`src/rtl/uart_engine.sv`:
```
// Full-duplex UART engine: per-frame parity/stop configuration, valid/ready on both sides,
// per-entry parity/framing flags and overrun pulse. Define UART_RX_FIFO_EN for an RX FIFO.
module uart_engine #(
    parameter int CLK_BITS      = 16,
    parameter int DATA_WIDTH    = 8,
    parameter int RX_FIFO_DEPTH = 4
) (
    input  logic                  clk,
    input  logic                  rst,
    input  logic [CLK_BITS-1:0]   clk_per_bit,
    input  logic [1:0]            parity_mode,
    input  logic                  stop2,
    input  logic [DATA_WIDTH-1:0] tx_data,
    input  logic                  tx_valid,
    output logic                  tx_ready,
    output logic                  tx_out,
    output logic                  tx_busy,
    input  logic                  rx_in,
    output logic [DATA_WIDTH-1:0] rx_data,
    output logic                  rx_parity_err,
    output logic                  rx_frame_err,
    output logic                  rx_valid,
    input  logic                  rx_ready,
    output logic                  rx_overrun
);
    localparam int IDX_W = $clog2(DATA_WIDTH) + 1;
    localparam logic [CLK_BITS-1:0] CPB_MIN = CLK_BITS'(4);
    localparam logic [CLK_BITS-1:0] ONE     = CLK_BITS'(1);
    localparam logic [IDX_W-1:0]    LAST_DB = IDX_W'(DATA_WIDTH - 1);

    typedef struct packed {
        logic [DATA_WIDTH-1:0] data;
        logic                  parity_err;
        logic                  frame_err;
    } rx_entry_t;

    logic [CLK_BITS-1:0] cpb_eff;
    assign cpb_eff = (clk_per_bit < CPB_MIN) ? CPB_MIN : clk_per_bit;

    // ------------------------------------------------------------------ TX
    typedef enum logic [2:0] {TX_IDLE, TX_START, TX_DATA, TX_PARITY, TX_STOP} tx_state_t;
    tx_state_t             tx_state, tx_state_n;
    logic [CLK_BITS-1:0]   tx_cpb, tx_cnt;
    logic [IDX_W-1:0]      tx_idx;
    logic [DATA_WIDTH-1:0] tx_shift;
    logic                  tx_par_en, tx_par_bit, tx_stop2;
    logic                  tx_bit_end;
    logic                  tx_accept;

    assign tx_accept = tx_valid && tx_ready;
    assign tx_ready  = (tx_state == TX_IDLE);
    assign tx_busy   = !tx_ready;

    always_comb begin
        tx_state_n = tx_state;
        tx_bit_end = (tx_cnt == tx_cpb - ONE);
        case (tx_state)
            TX_IDLE:   if (tx_valid) tx_state_n = TX_START;
            TX_START:  if (tx_bit_end) tx_state_n = TX_DATA;
            TX_DATA:   if (tx_bit_end && tx_idx == LAST_DB)
                           tx_state_n = tx_par_en ? TX_PARITY : TX_STOP;
            TX_PARITY: if (tx_bit_end) tx_state_n = TX_STOP;
            TX_STOP:   if (tx_bit_end && (!tx_stop2 || tx_idx[0])) tx_state_n = TX_IDLE;
            default:   tx_state_n = TX_IDLE;
        endcase
    end

    // Decoded from state so reset forces the line high without waiting for a clock
    always_comb begin
        case (tx_state)
            TX_START:  tx_out = 1'b0;
            TX_DATA:   tx_out = tx_shift[0];
            TX_PARITY: tx_out = tx_par_bit;
            default:   tx_out = 1'b1;
        endcase
    end

    always_ff @(posedge clk or posedge rst) begin
        if (rst) begin
            tx_state   <= TX_IDLE;
            tx_cpb     <= CPB_MIN;
            tx_cnt     <= '0;
            tx_idx     <= '0;
            tx_shift   <= '0;
            tx_par_en  <= 1'b0;
            tx_par_bit <= 1'b0;
            tx_stop2   <= 1'b0;
        end else begin
            tx_state <= tx_state_n;
            if (tx_accept) begin
                tx_cpb     <= cpb_eff;
                tx_shift   <= tx_data;
                tx_par_en  <= ^parity_mode;
                tx_par_bit <= parity_mode[1] ? ~^tx_data : ^tx_data;
                tx_stop2   <= stop2;
                tx_cnt     <= '0;
                tx_idx     <= '0;
            end else if (tx_state != TX_IDLE) begin
                if (tx_bit_end) begin
                    tx_cnt <= '0;
                    tx_idx <= (tx_state_n != tx_state) ? '0 : tx_idx + IDX_W'(1);
                    if (tx_state == TX_DATA) tx_shift <= tx_shift >> 1;
                end else begin
                    tx_cnt <= tx_cnt + ONE;
                end
            end
        end
    end

    // ------------------------------------------------------------------ RX
    typedef enum logic [2:0] {RX_IDLE, RX_START, RX_DATA, RX_PARITY, RX_STOP} rx_state_t;
    rx_state_t             rx_state, rx_state_n;
    logic                  rx_meta, rx_s;
    logic [CLK_BITS-1:0]   rx_cpb, rx_cnt, rx_half;
    logic [IDX_W-1:0]      rx_idx;
    logic [DATA_WIDTH-1:0] rx_shift;
    logic                  rx_par_en, rx_par_odd, rx_stop2;
    logic                  rx_perr, rx_ferr;
    logic                  rx_tick, rx_par_exp, rx_write;
    rx_entry_t             wr_entry;

    // Synchroniser resets high so the line looks idle coming out of reset
    always_ff @(posedge clk or posedge rst) begin
        if (rst) begin
            rx_meta <= 1'b1;
            rx_s    <= 1'b1;
        end else begin
            rx_meta <= rx_in;
            rx_s    <= rx_meta;
        end
    end

    always_comb begin
        rx_state_n = rx_state;
        rx_write   = 1'b0;
        rx_half    = (rx_cpb - ONE) >> 1;
        rx_tick    = (rx_state == RX_START) ? (rx_cnt == rx_half - ONE)
                                            : (rx_cnt == rx_cpb - ONE);
        rx_par_exp = rx_par_odd ? ~^rx_shift : ^rx_shift;
        case (rx_state)
            RX_IDLE:   if (!rx_s) rx_state_n = RX_START;
            RX_START:  if (rx_tick) rx_state_n = rx_s ? RX_IDLE : RX_DATA;
            RX_DATA:   if (rx_tick && rx_idx == LAST_DB)
                           rx_state_n = rx_par_en ? RX_PARITY : RX_STOP;
            RX_PARITY: if (rx_tick) rx_state_n = RX_STOP;
            RX_STOP:   if (rx_tick && (!rx_stop2 || rx_idx[0])) begin
                           rx_state_n = RX_IDLE;
                           rx_write   = 1'b1;
                       end
            default:   rx_state_n = RX_IDLE;
        endcase
    end

    assign wr_entry = '{data: rx_shift, parity_err: rx_perr, frame_err: rx_ferr | ~rx_s};

    always_ff @(posedge clk or posedge rst) begin
        if (rst) begin
            rx_state   <= RX_IDLE;
            rx_cpb     <= CPB_MIN;
            rx_cnt     <= '0;
            rx_idx     <= '0;
            rx_shift   <= '0;
            rx_par_en  <= 1'b0;
            rx_par_odd <= 1'b0;
            rx_stop2   <= 1'b0;
            rx_perr    <= 1'b0;
            rx_ferr    <= 1'b0;
        end else begin
            rx_state <= rx_state_n;
            if (rx_state == RX_IDLE) begin
                if (!rx_s) begin
                    rx_cpb     <= cpb_eff;
                    rx_par_en  <= ^parity_mode;
                    rx_par_odd <= parity_mode[1];
                    rx_stop2   <= stop2;
                    rx_cnt     <= '0;
                    rx_idx     <= '0;
                    rx_perr    <= 1'b0;
                    rx_ferr    <= 1'b0;
                end
            end else if (rx_tick) begin
                rx_cnt <= '0;
                rx_idx <= (rx_state_n != rx_state) ? '0 : rx_idx + IDX_W'(1);
                case (rx_state)
                    RX_DATA:   rx_shift <= {rx_s, rx_shift[DATA_WIDTH-1:1]};
                    RX_PARITY: rx_perr  <= (rx_s != rx_par_exp);
                    RX_STOP:   rx_ferr  <= rx_ferr | ~rx_s;
                    default:   ;
                endcase
            end else begin
                rx_cnt <= rx_cnt + ONE;
            end
        end
    end

    // ------------------------------------------------------------ RX buffer
    rx_entry_t rx_head;
    logic      rx_consume;
    logic      rx_ovr_q;

    assign rx_consume    = rx_valid && rx_ready;
    assign rx_data       = rx_head.data;
    assign rx_parity_err = rx_head.parity_err;
    assign rx_frame_err  = rx_head.frame_err;
    assign rx_overrun    = rx_ovr_q;

`ifdef UART_RX_FIFO_EN
    localparam int PTR_W = $clog2(RX_FIFO_DEPTH);
    rx_entry_t        mem [RX_FIFO_DEPTH];
    logic [PTR_W:0]   wr_ptr, rd_ptr;
    logic             fifo_full, fifo_empty;

    assign fifo_empty = (wr_ptr == rd_ptr);
    assign fifo_full  = (wr_ptr[PTR_W] != rd_ptr[PTR_W]) &&
                        (wr_ptr[PTR_W-1:0] == rd_ptr[PTR_W-1:0]);
    assign rx_valid   = !fifo_empty;
    assign rx_head    = mem[rd_ptr[PTR_W-1:0]];

    always_ff @(posedge clk or posedge rst) begin
        if (rst) begin
            wr_ptr   <= '0;
            rd_ptr   <= '0;
            rx_ovr_q <= 1'b0;
            for (int i = 0; i < RX_FIFO_DEPTH; i++) mem[i] <= '0;
        end else begin
            // A pop in the same cycle frees the slot, so a full FIFO can still accept
            rx_ovr_q <= rx_write && fifo_full && !rx_consume;
            if (rx_write && (!fifo_full || rx_consume)) begin
                mem[wr_ptr[PTR_W-1:0]] <= wr_entry;
                wr_ptr <= wr_ptr + 1'b1;
            end
            if (rx_consume) rd_ptr <= rd_ptr + 1'b1;
        end
    end
`else
    logic hold_vld;
    assign rx_valid = hold_vld;

    always_ff @(posedge clk or posedge rst) begin
        if (rst) begin
            rx_head  <= '0;
            hold_vld <= 1'b0;
            rx_ovr_q <= 1'b0;
        end else begin
            rx_ovr_q <= rx_write && hold_vld && !rx_ready;
            if (rx_write && (!hold_vld || rx_ready)) begin
                rx_head  <= wr_entry;
                hold_vld <= 1'b1;
            end else if (rx_consume) begin
                hold_vld <= 1'b0;
            end
        end
    end
`endif

endmodule
```
`config.mk`:
```
export PLATFORM = asap7
export DESIGN_NAME = uart_engine
export DESIGN_NICKNAME = d
export VERILOG_FILES = /design/src/rtl/uart_engine.sv
export SDC_FILE = /design/constraint.sdc
export NUM_CORES = 1
export LEC_CHECK = 0
export BUFFER_PORTS_ARGS = -buffer_cell BUFx2_ASAP7_75t_R
export CAP_MARGIN = 10
export CORE_MARGIN = 1.5
export CORE_UTILIZATION = 35
export CORNER = WC
export DETAILED_ROUTE_END_ITERATION = 16
export PLACE_DENSITY_LB_ADDON = 0.08
export RECOVER_POWER = 100
export SKIP_CTS_REPAIR_TIMING = 1
export SKIP_LAST_GASP = 1
export SLEW_MARGIN = 20
export SYNTH_ARGS = -nofsm -noshare
export SYNTH_HDL_FRONTEND = slang
export SYNTH_SLANG_ARGS = --single-unit
```
`constraint.sdc`:
```
# times in ps, capacitances in fF
create_clock -name clk -period 840 [get_ports clk]
set_input_delay 84 -clock clk [delete_from_list [all_inputs] [get_ports clk]]
set_output_delay 84 -clock clk [all_outputs]
set_load 5 [all_outputs]
```
After elaboration in Yosys (flattened, before gate mapping)
Cells that the tools add are included.
W data, S select, Z words.
Storage, ports and cells
  input port bits: 32
  logic and storage cells: 141
  output and inout port bits: 15
  flip-flop bits (word level): 116
Cells by class
  $add $sub $neg: 7
  order comparisons: 1
  reductions and logical operators: 39
  multiplexer cells: 49
  bitwise gates (word level): 3
  equality and inequality tests: 17
Operators by type and width (number)
  $mux W16: 7
  $eq A16 B16 Y1: 3
  $mux W3: 12
  $add A16 B1 Y16 const B: 2
  $mux W4: 8
  $mux W8: 4
  $sub A16 B1 Y16 const B: 2
  $pmux W3 S5: 2
  $lt A16 B3 Y1 const B: 1
  $reduce_xnor A8 Y1: 2
  $reduce_xor A8 Y1: 2
  $sub A15 B1 Y16 const B: 1
  $mux W1: 14
  $reduce_bool A2 Y1: 7
  $eq A3 B2 Y1 const B: 4
  $reduce_and A3 Y1: 4
  $logic_and A1 B1 Y1: 9
  $add A4 B1 Y4 const B: 2
  $eq A4 B3 Y1 const B: 2
  $eq A3 B1 Y1 const B: 2
  $eq A3 B3 Y1 const B: 2
  $logic_not A3 Y1: 2
  $ne A3 B3 Y1: 2
  $reduce_and A2 Y1: 3
  10 further kinds: 17

Longest topological paths before layout
Gate-level depths: netlist (run 1).
  depth after elaboration: 11
  gate-level depth with buffers: 15
  gate-level depth less buffers: 12

Worst setup path after synthesis (run 1)
Ideal clock, no wire load.
  path kind: register -> register
  start point: register tx_state[2]
  end point: register tx_cnt[15]
  data arrival time: 745.2 ps
  slack: 61.5 ps
  cell stages (with the launch flop): 14
  library setup time: 33.3 ps
  buffers on the path: 1
  cells stage by stage: DFFASRHQNx1 NAND2x2 OR2x2 BUFx6f INVx4 AO21x1 OR4x1 OR4x1 OR3x1 OR3x1 OR3x1 OR2x2 XOR2x2 AND2x4
On the way
  word-level cells in the longest chain between the ends: 3
  elaborated cells on any way between the ends: 5
  those cells by class: mux: 1; reduce/logical: 4
Ends and longest elaborated chain
  start: declaration: line 42  | tx_state_t tx_state, tx_state_n;
  start signal: assignment: line 89  | tx_state <= tx_state_n;
  $logic_not A3 Y1 (*): line 51  | assign tx_ready = (tx_state == TX_IDLE);
  named net tx_ready: line 15  | output logic tx_ready,
  $logic_and A1 B1 Y1 (*): line 50  | assign tx_accept = tx_valid && tx_ready;
  $mux W16 or $reduce_bool A2 Y1 (tied branches)
  end signal: assignment: line 104  | tx_cnt <= tx_cnt + ONE;
  end: declaration: line 43  | logic [CLK_BITS-1:0] tx_cpb, tx_cnt;
Mark *: on every way through the listed nets, which the timed path passes. The rest lies on a longest branch.
A chain may end at the register's enable or synchronous reset.

Final worst setup path (run 1)
  start point: register rx_cpb[0]
  end point: register rx_perr
On the way
  word-level cells in the longest chain between the ends: 6
  elaborated cells on any way between the ends: 7
  those cells by class: add/sub: 2; eq/ne: 2; mux: 1; reduce/logical: 2
Ends and longest elaborated chain
  start: declaration: line 114  | logic [CLK_BITS-1:0] rx_cpb, rx_cnt, rx_half;
  start signal: assignment: line 172  | rx_cpb <= cpb_eff;
  $sub A16 B1 Y16 (*): line 136, 138
  $sub A15 B1 Y16: line 137  | rx_tick = (rx_state == RX_START) ? (rx_cnt == rx_half - ONE)
  $eq A16 B16 Y1: line 137
  $mux W1 (*): line 137
  $reduce_bool A2 Y1 (no source line) (*)
  $reduce_and A3 Y1 (no source line) (*)
  end signal: assignment: line 186  | RX_PARITY: rx_perr <= (rx_s != rx_par_exp);
  end: declaration: line 118  | logic rx_perr, rx_ferr;
Every way passes the cells marked *; elsewhere a longest branch is shown, timed or not.

==> results.md, run 1 <==
* Maxcap violations at 1
* Crit path max-delay cell type: DFFASRHQNx1
* Worst hold margin at 12.3 ps
* Root Buffer: BUFx4
* Synth unique cells at 48
* Hold/Removal Path Class: input pin to flop
* Top-count cell post-synth: DFFASRHQNx1
* Yosys Warn Count at 1
* Failing checks: capacitance limit, slew limit
* # setup viols final at 0
* Worst skew pair latency at 125 ps
* Setup TNS at 0 ps
* Synth top cells by count: 116 x DFFASRHQNx1, 73 x NAND2x1, 69 x INVx1
* Gr ovfl total at 0
* Post-synth top area share at 38.4%
* Final ANT Viol Nets at 0
* Sequential area share after synthesis at 38.4%
* Worst R2R Start: rx_cpb[0]$_DFFE_PP0P_
* Vias per cell at 6.78
* Clock transition at the registers of the reported paths at 22 ps
* Largest family of logic cells by synthesized area: simple AND/OR/NAND/NOR gates
* Post-synthesis compound-gate area fraction at 18.8%
* Power Density at 3070 mW/mm^2
* Final slew viol count at 55
* Placement row count at 66
* Hpwl dp at 1700 um
* Core area at 321 sq um
* Critical Path RT at 932 ps
* H-tree depth at 4
* Vias in the first global route at 6951
* Max clock buf depth at 2
* Routed Wire Length at 2250 um
* FF-to-FF setup slack at 40 ps
* P_leak at 1360 nW
* Highest Clock Rate at 1250 MHz
* Die width at 21.1 um
* Hold EP: rx_meta$_DFF_PP1_
* First-pass GRT wire length at 3580 um
* Via count at 7770
* Tot GR Track Use at 6.34%
* Hold Startpoint: rx_in
* Adder-Cell Fraction of Synth Area at 0%
* Worst R2R Path Depth at 11
* First drt pass iteration count at 4
* Count of final hold-check violations at 0
* Xor/xnor share of the synthesized area at 10.7%
* Antenna Cells at 0
* Die area at 445 sq um
* Number of port buffers at 46
* Post-Syn Instances at 812
* Worst EP arrival at 892 ps
* Starting Density at 35.6%
* Synth top area cells: DFFASRHQNx1 38%, XNOR2x2 6.3%, NAND2x1 5.6%, OA21x2 5.0%, AND3x1 4.4%
* Critical setup path kind: flop to flop
* Clock tree from TritonCTS: built
* Final Critical Period at 800 ps
* RSZ-0062 raised after global routing: false
* Largest area contributor in the netlist: DFFASRHQNx1
* CP Launch Type: flop
* Critical path, cell by cell: AND5x2 -> AND5x1 -> AO21x1 -> AND3x1 -> AO22x1 -> XOR2x1 -> AND5x1 -> AND4x1 -> BUFx2 -> AND4x1 -> AO21x1
* Starting DRT DRC Count at 156
* Clock buffer count from CTS at 17
* Slew margin rel. at -131%
* WL/cell at 1.96 um
* Final core occ at 41.1%
* Post-synth ARST share at 100%
* Clock sinks at 116
* Mean Syn Cell Area at 0.141 sq um
* Flops & latches, synth at 116
* Status: finished, violations left
* Total Nets Final at 1033
* CP peak stage delay at 116 ps
* Synth Cell Area at 114 sq um
* Worst Max-Slew Pin Slew at 739 ps
* Post-synthesis simple-gate area fraction at 26.2%
* DRC violations left at 0
* Tcrit/Tclk final at 95.3%
* Worst hold stages at 3
* Clock Skew at 7.66 ps
* Largest net degree at the start of global routing at 55
* Crit end category: flop
* VDD IR max at 1.13 mV
* Most used DFF post-synth: DFFASRHQNx1
* Ratio of cells with drive above 1 in the final layout at 36.1%
* CP Max Fanout at 12
* P&R area growth vs syn at 15.3%
* Tot Pwr at 405 uW
* Routability cong. at 0.568
* Die H at 21.1 um
* Ports at 47
* Reg2Reg Capture Point: rx_perr$_DFFE_PP0P_
[sequential cells by signal, summed over array words and instances (netlist names), 3 cells and up]
register and flops:
rx_cnt 16, rx_cpb 16, tx_cnt 16, tx_cpb 16
rx_data 8, rx_shift 8, tx_shift 8, rx_idx 4
tx_idx 4, rx_state 3, tx_state 3
[layer usage]
metal  up-vias  routed length, um  global-route usage (%)
M7           -                  0                       0
M3         198               1040                    11.7
M1        3076                  -                       -
M2        4440               1040                    15.6
M5           0                 61                    1.68
M4          56                114                    2.16
M6           0                  0                       0
[how the worst max path moves through the flow]
stage / from / endpoint / slack (ps)
2_1_floorplan: rst / rx_cpb[2]$_DFFE_PP1P_ / 42
3_3_place_gp: tx_state[2]$_DFF_PP0_ / tx_cnt[15]$_DFFE_PP0P_ / 46
3_5_place_dp: rx_cpb[0]$_DFFE_PP0P_ / rx_perr$_DFFE_PP0P_ / 43
4_1_cts: tx_state[2]$_DFF_PP0_ / tx_cnt[15]$_DFFE_PP0P_ / 37
5_1_grt: rx_cpb[0]$_DFFE_PP0P_ / rx_cnt[15]$_DFFE_PP0P_ / 11
6_report: rx_cpb[0]$_DFFE_PP0P_ / rx_perr$_DFFE_PP0P_ / 40
[worst max-delay path, delay by kind of cell, from the launching register on]
| family | cells | cell delay (ps) |
|---|---|---|
| AO/OA/AOI/OAI | 3 | 122 |
| AND/OR/NAND/NOR | 6 | 431 |
| flip-flops | 1 | 116 |
| XOR/XNOR | 1 | 34 |
| buffers and inverters | 1 | 60 |
[cells by family (layout without fill, tap and decap cells)]
| kind of cell | Yosys count | in the layout |
|---|---|---|
| AOI/OAI and AO/OA | 188 | 188 |
| buffers and inverters | 114 | 201 |
| other | 1 | 116 |
| and+or+nand+nor | 317 | 317 |
| DFF | 116 | 116 |
| xor gates and xnor gates | 76 | 76 |
[through the flow]
step	cell area, sq um	setup slack, ps	std cells
4_1_cts	131	36.8	1128
2_1_floorplan	120	41.7	927
3_5_place_dp	126	43.3	1096
3_3_place_gp	126	46.4	1096
5_1_grt	132	11.1	1146
6_report	132	39.5	1146
[cell type report]
class / count / area, sq um
multi-input combinational: 581 / 63.5
timing repair buffer: 98 / 7.20
inverter: 71 / 3.16
clock buffer: 27 / 4.83
sequential: 116 / 44.0
clock inverter: 5 / 0.423
tie: 116 / 5.07
tap: 132 / 3.85
fill: 1693 / 189
[power by group]
part / total [mW] / switching, mW / internal [mW] / leakage, nW
Combinational: 0.107 / 0.0417 / 0.0648 / 985
Clock: 0.147 / 0.0541 / 0.0932 / 104
Sequential: 0.150 / 0.0220 / 0.128 / 271
Total: 0.405 / 0.118 / 0.286 / 1360
[cells in the final DEF (no fill, tap or decap), types with 29 or more instances in the layout]
cell type,instances
TIEHIx1,116
BUFx2,100
XOR2x2,29
AOI21x1,31
AND2x2,44
INVx1,69
AO21x1,37
AND3x1,59
XNOR2x2,45
DFFASRHQNx1,116
NAND2x1,73
OA21x2,56
Note: power is estimated with default switching activity, not from simulation.
==> run 2, diff against run 1 <==
- clock period: 840 -> 870 ps (I/O delays scaled with it)
==> run 2 against run 1 <==
Effect of this change:
- the run ends with slew limit unresolved
- sequential power barely moved
- clock skew barely moved
- via count rose by 1.2%
- critical path type unchanged
- maximum frequency fell by 3.7%
- final area fell by 0.60%
- worst setup slack got worse by 0.58 ps
- clock-buffer cell count fell by 1
- final cell count fell by 0.87%
- utilization fell by 0.24 points
- highest routed layer unchanged
- largest power group unchanged
==> results.md, run 2 (synthesis results as in run 1) <==
* Status: finished, violations left
* Failing checks: slew limit
* Highest Clock Rate at 1200 MHz (-3.7%)
* P&R area growth vs syn at 14.6%
* Total Nets Final at 1027 (-0.58%)
* Worst EP arrival at 941 ps (+49 ps)
* Delay-heaviest family, CP: simple AND/OR/NAND/NOR gates
* Ports at 47 (unchanged)
* WL/cell at 1.98 um (+1.0%)
* DRC violations left at 0 (unchanged)
* Hold Startpoint: rx_ready
* Buf/Inv on CP at 0 (-1)
* Hpwl dp at 1690 um (-0.55%)
* Fillers at 1694 (+0.059%)
* Largest net degree at the start of global routing at 74 (+35%)
* Final slew viol count at 119 (+120%)
* First-pass GRT wire length at 3580 um (unchanged)
* Core area at 321 sq um (unchanged)
* Antenna Cells at 0 (unchanged)
* CP dominant cell by count: AND5x1
* M2 wire length at 1030 um (-0.77%)
* Tcrit/Tclk final at 95.5% (+0.23 points)
* Clock sinks at 116 (unchanged)
* P_leak at 1340 nW (-1.1%)
* Worst skew pair latency at 124 ps (about the same)
* CP peak stage delay at 109 ps (-7 ps)
* Placement row count at 66 (unchanged)
* Post-Layout Cell Count at 1136 (-0.87%)
* Final ANT Viol Nets at 0 (unchanged)
* DR WL M3 at 1060 um (+1.8%)
* Tot Pwr at 386 uW (-4.7%)
* Maxcap violations at 0 (-1)
* Gr ovfl total at 0 (unchanged)
* Placed cell count at 1090 (-0.55%)
* Vias per cell at 6.93 (+2.1%)
* Worst R2R Start: rx_cpb[1]$_DFFE_PP0P_
* Die width at 21.1 um (unchanged)
* Critical setup path kind: flop to flop
* CP Launch Type: flop
* # setup viols final at 0 (unchanged)
* Ratio of cells with drive above 1 in the final layout at 35.3% (-0.84 points)
* Worst hold margin at 9.74 ps (-2.56 ps)
* Clock transition at the registers of the reported paths at 21 ps (about the same)
* Final Critical Period at 831 ps (+30.6 ps)
* Vias in the first global route at 6939 (-0.17%)
* Clock tree from TritonCTS: built
* Number of port buffers at 46 (unchanged)
* Power Density at 2940 mW/mm^2 (-4.1%)
* Via count at 7867 (+1.2%)
* VDD IR max at 1.00 mV (-11%)
* Starting DRT DRC Count at 187 (+20%)
* H-tree depth at 4 (unchanged)
* Starting Density at 35.6% (unchanged)
* Hold/Removal Path Class: input pin to flop
* Crit end category: flop
* Setup Slack @ Placement at 44.8 ps (+1.54 ps)
* Count of final hold-check violations at 0 (unchanged)
* Routed length on M4 at 110 um (-3.5%)
* Routability cong. at 0.570 (+0.32%)
* Max clock buf depth at 2 (unchanged)
* CP Max Fanout at 19 (+7)
* Worst setup path start: rx_cpb[1]$_DFFE_PP0P_
* Worst Max-Slew Pin Slew at 588 ps (-151 ps)
* Critical path, cell by cell: AND5x2 -> AND5x1 -> AO21x1 -> AND3x1 -> AO22x1 -> XOR2x1 -> AND5x1 -> AND4x1 -> AOI21x1 -> AND2x2
* Most frequent cells in the layout: 116 x DFFASRHQNx1, 116 x TIEHIx1, 93 x BUFx2
* Root Buffer: BUFx4
* Die H at 21.1 um (unchanged)
* Die area at 445 sq um (unchanged)
* Critical Path RT at 980 ps (+48 ps)
* Clock buffer count from CTS at 17 (unchanged)
* Crit path max-delay cell type: AND5x2
* Routed Wire Length at 2250 um (+0.13%)
* RSZ-0062 raised after global routing: false
* Clock Skew at 7.68 ps (+0.0132 ps)
* First drt pass iteration count at 3 (-1)
* Setup TNS at 0 ps (unchanged)
* Slew margin rel. at -83.6% (+47 points)
* Worst Slack Setup Final at 38.9 ps (-0.576 ps)
* Tot GR Track Use at 6.30% (-0.033 points)
-- run 2: changes by cell type in the layout (fill, tap and decap cells not counted), sizes merged --
cell	delta
BUF	-7
INV	-3
-- run 2: worst min-delay path, cell delays in order --
cell and delay (ps):
BUFx2 20, NOR2x1 19, AND4x1 29
-- run 2: where the power goes --
part	internal [mW]	switching [mW]
clock	0.0891	0.0492
sequential	0.124	0.0226
combinational	0.0616	0.0384
total	0.274	0.110
-- run 2: worst paths after layout --
| path | cells after the start | end | slack, ps |
|---|---|---|---|
| hold / removal | 3 | rx_overrun$_DFF_PP0_ | 10 |
| setup reg to reg | 10 | rx_cnt[13]$_DFFE_PP0P_ | 39 |
| min in group asynchronous | 3 | rx_par_odd$_DFFE_PP0P_ | 144 |
| setup / recovery | 10 | rx_cnt[13]$_DFFE_PP0P_ | 39 |
| max in group asynchronous | 4 | tx_cpb[2]$_DFFE_PP1P_ | 190 |
| hold reg to reg | 1 | rx_s$_DFF_PP1_ | 69 |
-- run 2: per-stage QoR --
stage / instance area, sq um / utilization (%)
6_report: 131 / 40.8
5_1_grt: 131 / 40.8
4_1_cts: 130 / 40.6
3_5_place_dp: 125 / 39.0
3_3_place_gp: 125 / 39.0
2_1_floorplan: 120 / -
-- run 2: cell type report --
| type | count | area (sq um) | share of cell area (%) |
|---|---|---|---|
| flip-flops and latches | 116 | 44.0 | 33.5 |
| inverters | 71 | 3.12 | 2.38 |
| well taps | 132 | 3.85 | 2.93 |
| clock buffers | 26 | 4.83 | 3.68 |
| repair buffers | 92 | 6.78 | 5.17 |
| multi-input cells | 581 | 63.5 | 48.4 |
| tie cells | 116 | 5.07 | 3.87 |
| clock inverters | 2 | 0.160 | 0.122 |
-- run 2: layer usage --
metal	vias up	share of wire (%)	GRT usage (%)
M7	-	0	0
M6	0	0	0
M5	0	2.4	1.57
M4	48	4.9	1.97
M3	237	47	11.7
M2	4523	46	15.7
M1	3059	-	-
==> run 3, diff against run 2 <==
- CORE_UTILIZATION: 35 -> 61
- PLACE_DENSITY: not set -> 0.8
- PLACE_DENSITY_LB_ADDON: 0.08 -> not set
==> run 3 against run 2 <==
Effect of this change:
- sequential share of layout area rose by 0.38 points
- utilization rose by 30 points
- via count grew 1.0%
- the flow now finishes without violations
- critical path depth is the same
- clock skew grew 0.57 ps
- maximum frequency down 0.17%
- register-to-register slack about the same
- largest power group unchanged
- worst hold slack worse by 3.7 ps
==> results.md, run 3 (synthesis results as in run 1) <==
* Status: complete, no violations
* First drt pass iteration count at 4 (+1)
* Fillers at 1001 (-41%)
* Slew margin rel. at 7.02% (+91 points)
* Worst R2R Path Depth at 10 (unchanged)
* Crit end category: flop
* Clock transition at the registers of the reported paths at 21 ps (about the same)
* WL/cell at 1.83 um (-7.9%)
* Final ANT Viol Nets at 0 (unchanged)
* Tot Pwr at 384 uW (-0.47%)
* Root Buffer: BUFx4
* Vias in the first global route at 6874 (-0.94%)
* Setup TNS at 0 ps (unchanged)
* Clock Skew at 8.25 ps (+0.569 ps)
* Hpwl dp at 1500 um (-12%)
* Ratio of cells with drive above 1 in the final layout at 34.7% (-0.59 points)
* Critical setup path kind: flop to flop
* Setup Slack @ Placement at 38.7 ps (-6.19 ps)
* # setup viols final at 0 (unchanged)
* Worst Max-Slew Pin Slew at 298 ps (-290 ps)
* RSZ-0062 raised after global routing: false
* Routed length on M4 at 179 um (+63%)
* VDD IR max at 1.21 mV (+21%)
* Routed Wire Length at 2000 um (-11%)
* H-tree depth at 4 (unchanged)
* DR WL M3 at 1010 um (-4.5%)
* Vias per cell at 7.24 (+4.5%)
* Die area at 279 sq um (-37%)
* Worst Slack Setup Final at 37.5 ps (-1.43 ps)
* Tot GR Track Use at 8.66% (+2.4 points)
* Post-route cell area at 130 sq um (-1.1%)
* Worst EP arrival at 914 ps (-27 ps)
* Ports at 47 (unchanged)
* Number of port buffers at 46 (unchanged)
* Highest Clock Rate at 1200 MHz (-0.17%)
* M2 wire length at 767 um (-26%)
* Clock sinks at 116 (unchanged)
* Placed cell count at 1054 (-3.3%)
* Tcrit/Tclk final at 95.7% (+0.16 points)
* Via count at 7948 (+1.0%)
* Die width at 16.7 um (-21%)
* Core area at 184 sq um (-43%)
* Max clock buf depth at 2 (unchanged)
* Final Critical Period at 832 ps (+1.43 ps)
* CP Max Fanout at 19 (unchanged)
* Clock buffer count from CTS at 17 (unchanged)
* Die H at 16.7 um (-21%)
* Maxcap violations at 0 (unchanged)
* DRC violations left at 0 (unchanged)
* Clock tree from TritonCTS: built
* P_leak at 1340 nW (-0.60%)
* Count of final hold-check violations at 0 (unchanged)
* Post-Layout Cell Count at 1098 (-3.3%)
* Total Nets Final at 1019 (-0.78%)
* Starting Density at 62.1% (+26 points)
* Routability cong. at 0.547 (-4.1%)
* P&R area growth vs syn at 13.3%
* Largest net degree at the start of global routing at 73 (-1.4%)
* Critical Path RT at 952 ps (-28 ps)
* Final core occ at 70.4% (+30 points)
* Starting DRT DRC Count at 216 (+16%)
* Worst skew pair latency at 122 ps (-2 ps)
* Hold/Removal Path Class: input pin to flop
* Placement row count at 50 (-24%)
* Power Density at 2960 mW/mm^2 (+0.66%)
* Final slew viol count at 0 (-100%)
* Most frequent cells in the layout: 116 x DFFASRHQNx1, 116 x TIEHIx1, 84 x BUFx2
* Worst hold margin at 6.05 ps (-3.69 ps)
* Placed inst area at 124 sq um (-1.1%)
* CP Launch Type: flop
* Gr ovfl total at 0 (unchanged)
* Worst hold stages at 2 (-1)
* First-pass GRT wire length at 3260 um (-8.9%)
* Antenna Cells at 0 (unchanged)
[run 3: cell types whose count changed in the layout (fill, tap and decap cells not counted), sizes merged]
cell  delta
BUF     -10
INV      +4
[run 3: path summary, 6_finish.rpt]
kind                                       startpoint                     end  slack [ps]
worst min-delay path                  clk_per_bit[15]  rx_cpb[15]$_DFFE_PP0P_           6
worst max-delay path            rx_cpb[1]$_DFFE_PP0P_  rx_data[1]$_DFFE_PP0P_          38
worst min register to register      rx_meta$_DFF_PP1_          rx_s$_DFF_PP1_          71
max in group asynchronous                         rst  rx_cpb[14]$_DFFE_PP0P_         484
min in group asynchronous                         rst  tx_par_bit$_DFFE_PP0P_          44
worst max register to register  rx_cpb[1]$_DFFE_PP0P_  rx_data[1]$_DFFE_PP0P_          38
[run 3: layout make-up]
cell class	instances	area (sq um)	area share, %
tie	116	5.07	3.91
multi-input combinational	581	63.4	48.9
tap	100	2.92	2.25
clock inverter	6	0.510	0.393
sequential	116	44.0	33.9
clock buffer	24	4.55	3.51
timing repair buffer	84	6.20	4.78
inverter	71	3.12	2.40
[run 3: worst max-delay path, stage by stage, from the launching register on]
cell and delay, ps:
DFFASRHQNx1 111, AND5x2 111, AND3x1 77, XNOR2x2 63
OR5x1 75, AO31x2 35, XOR2x2 51, AND5x1 61
AND4x2 92, NAND2x1 75, AOI21x1 34
[run 3: power breakdown]
| group | internal (mW) | switching, mW | total (mW) | leakage [nW] |
|---|---|---|---|---|
| sequential | 0.123 | 0.0231 | 0.147 | 271 |
| combinational | 0.0610 | 0.0381 | 0.100 | 965 |
| clock | 0.0862 | 0.0509 | 0.137 | 100 |
[run 3: per-layer routing]
layer | global-route usage [%] | part of all wire [%] | up-vias
M1 | - | - | 3046
M2 | 21.2 | 38 | 4392
M3 | 16.9 | 50 | 450
M4 | 2.07 | 8.9 | 58
M5 | 2.14 | 2.4 | 2
M6 | 0 | 0 | 0
M7 | 0 | 0 | -
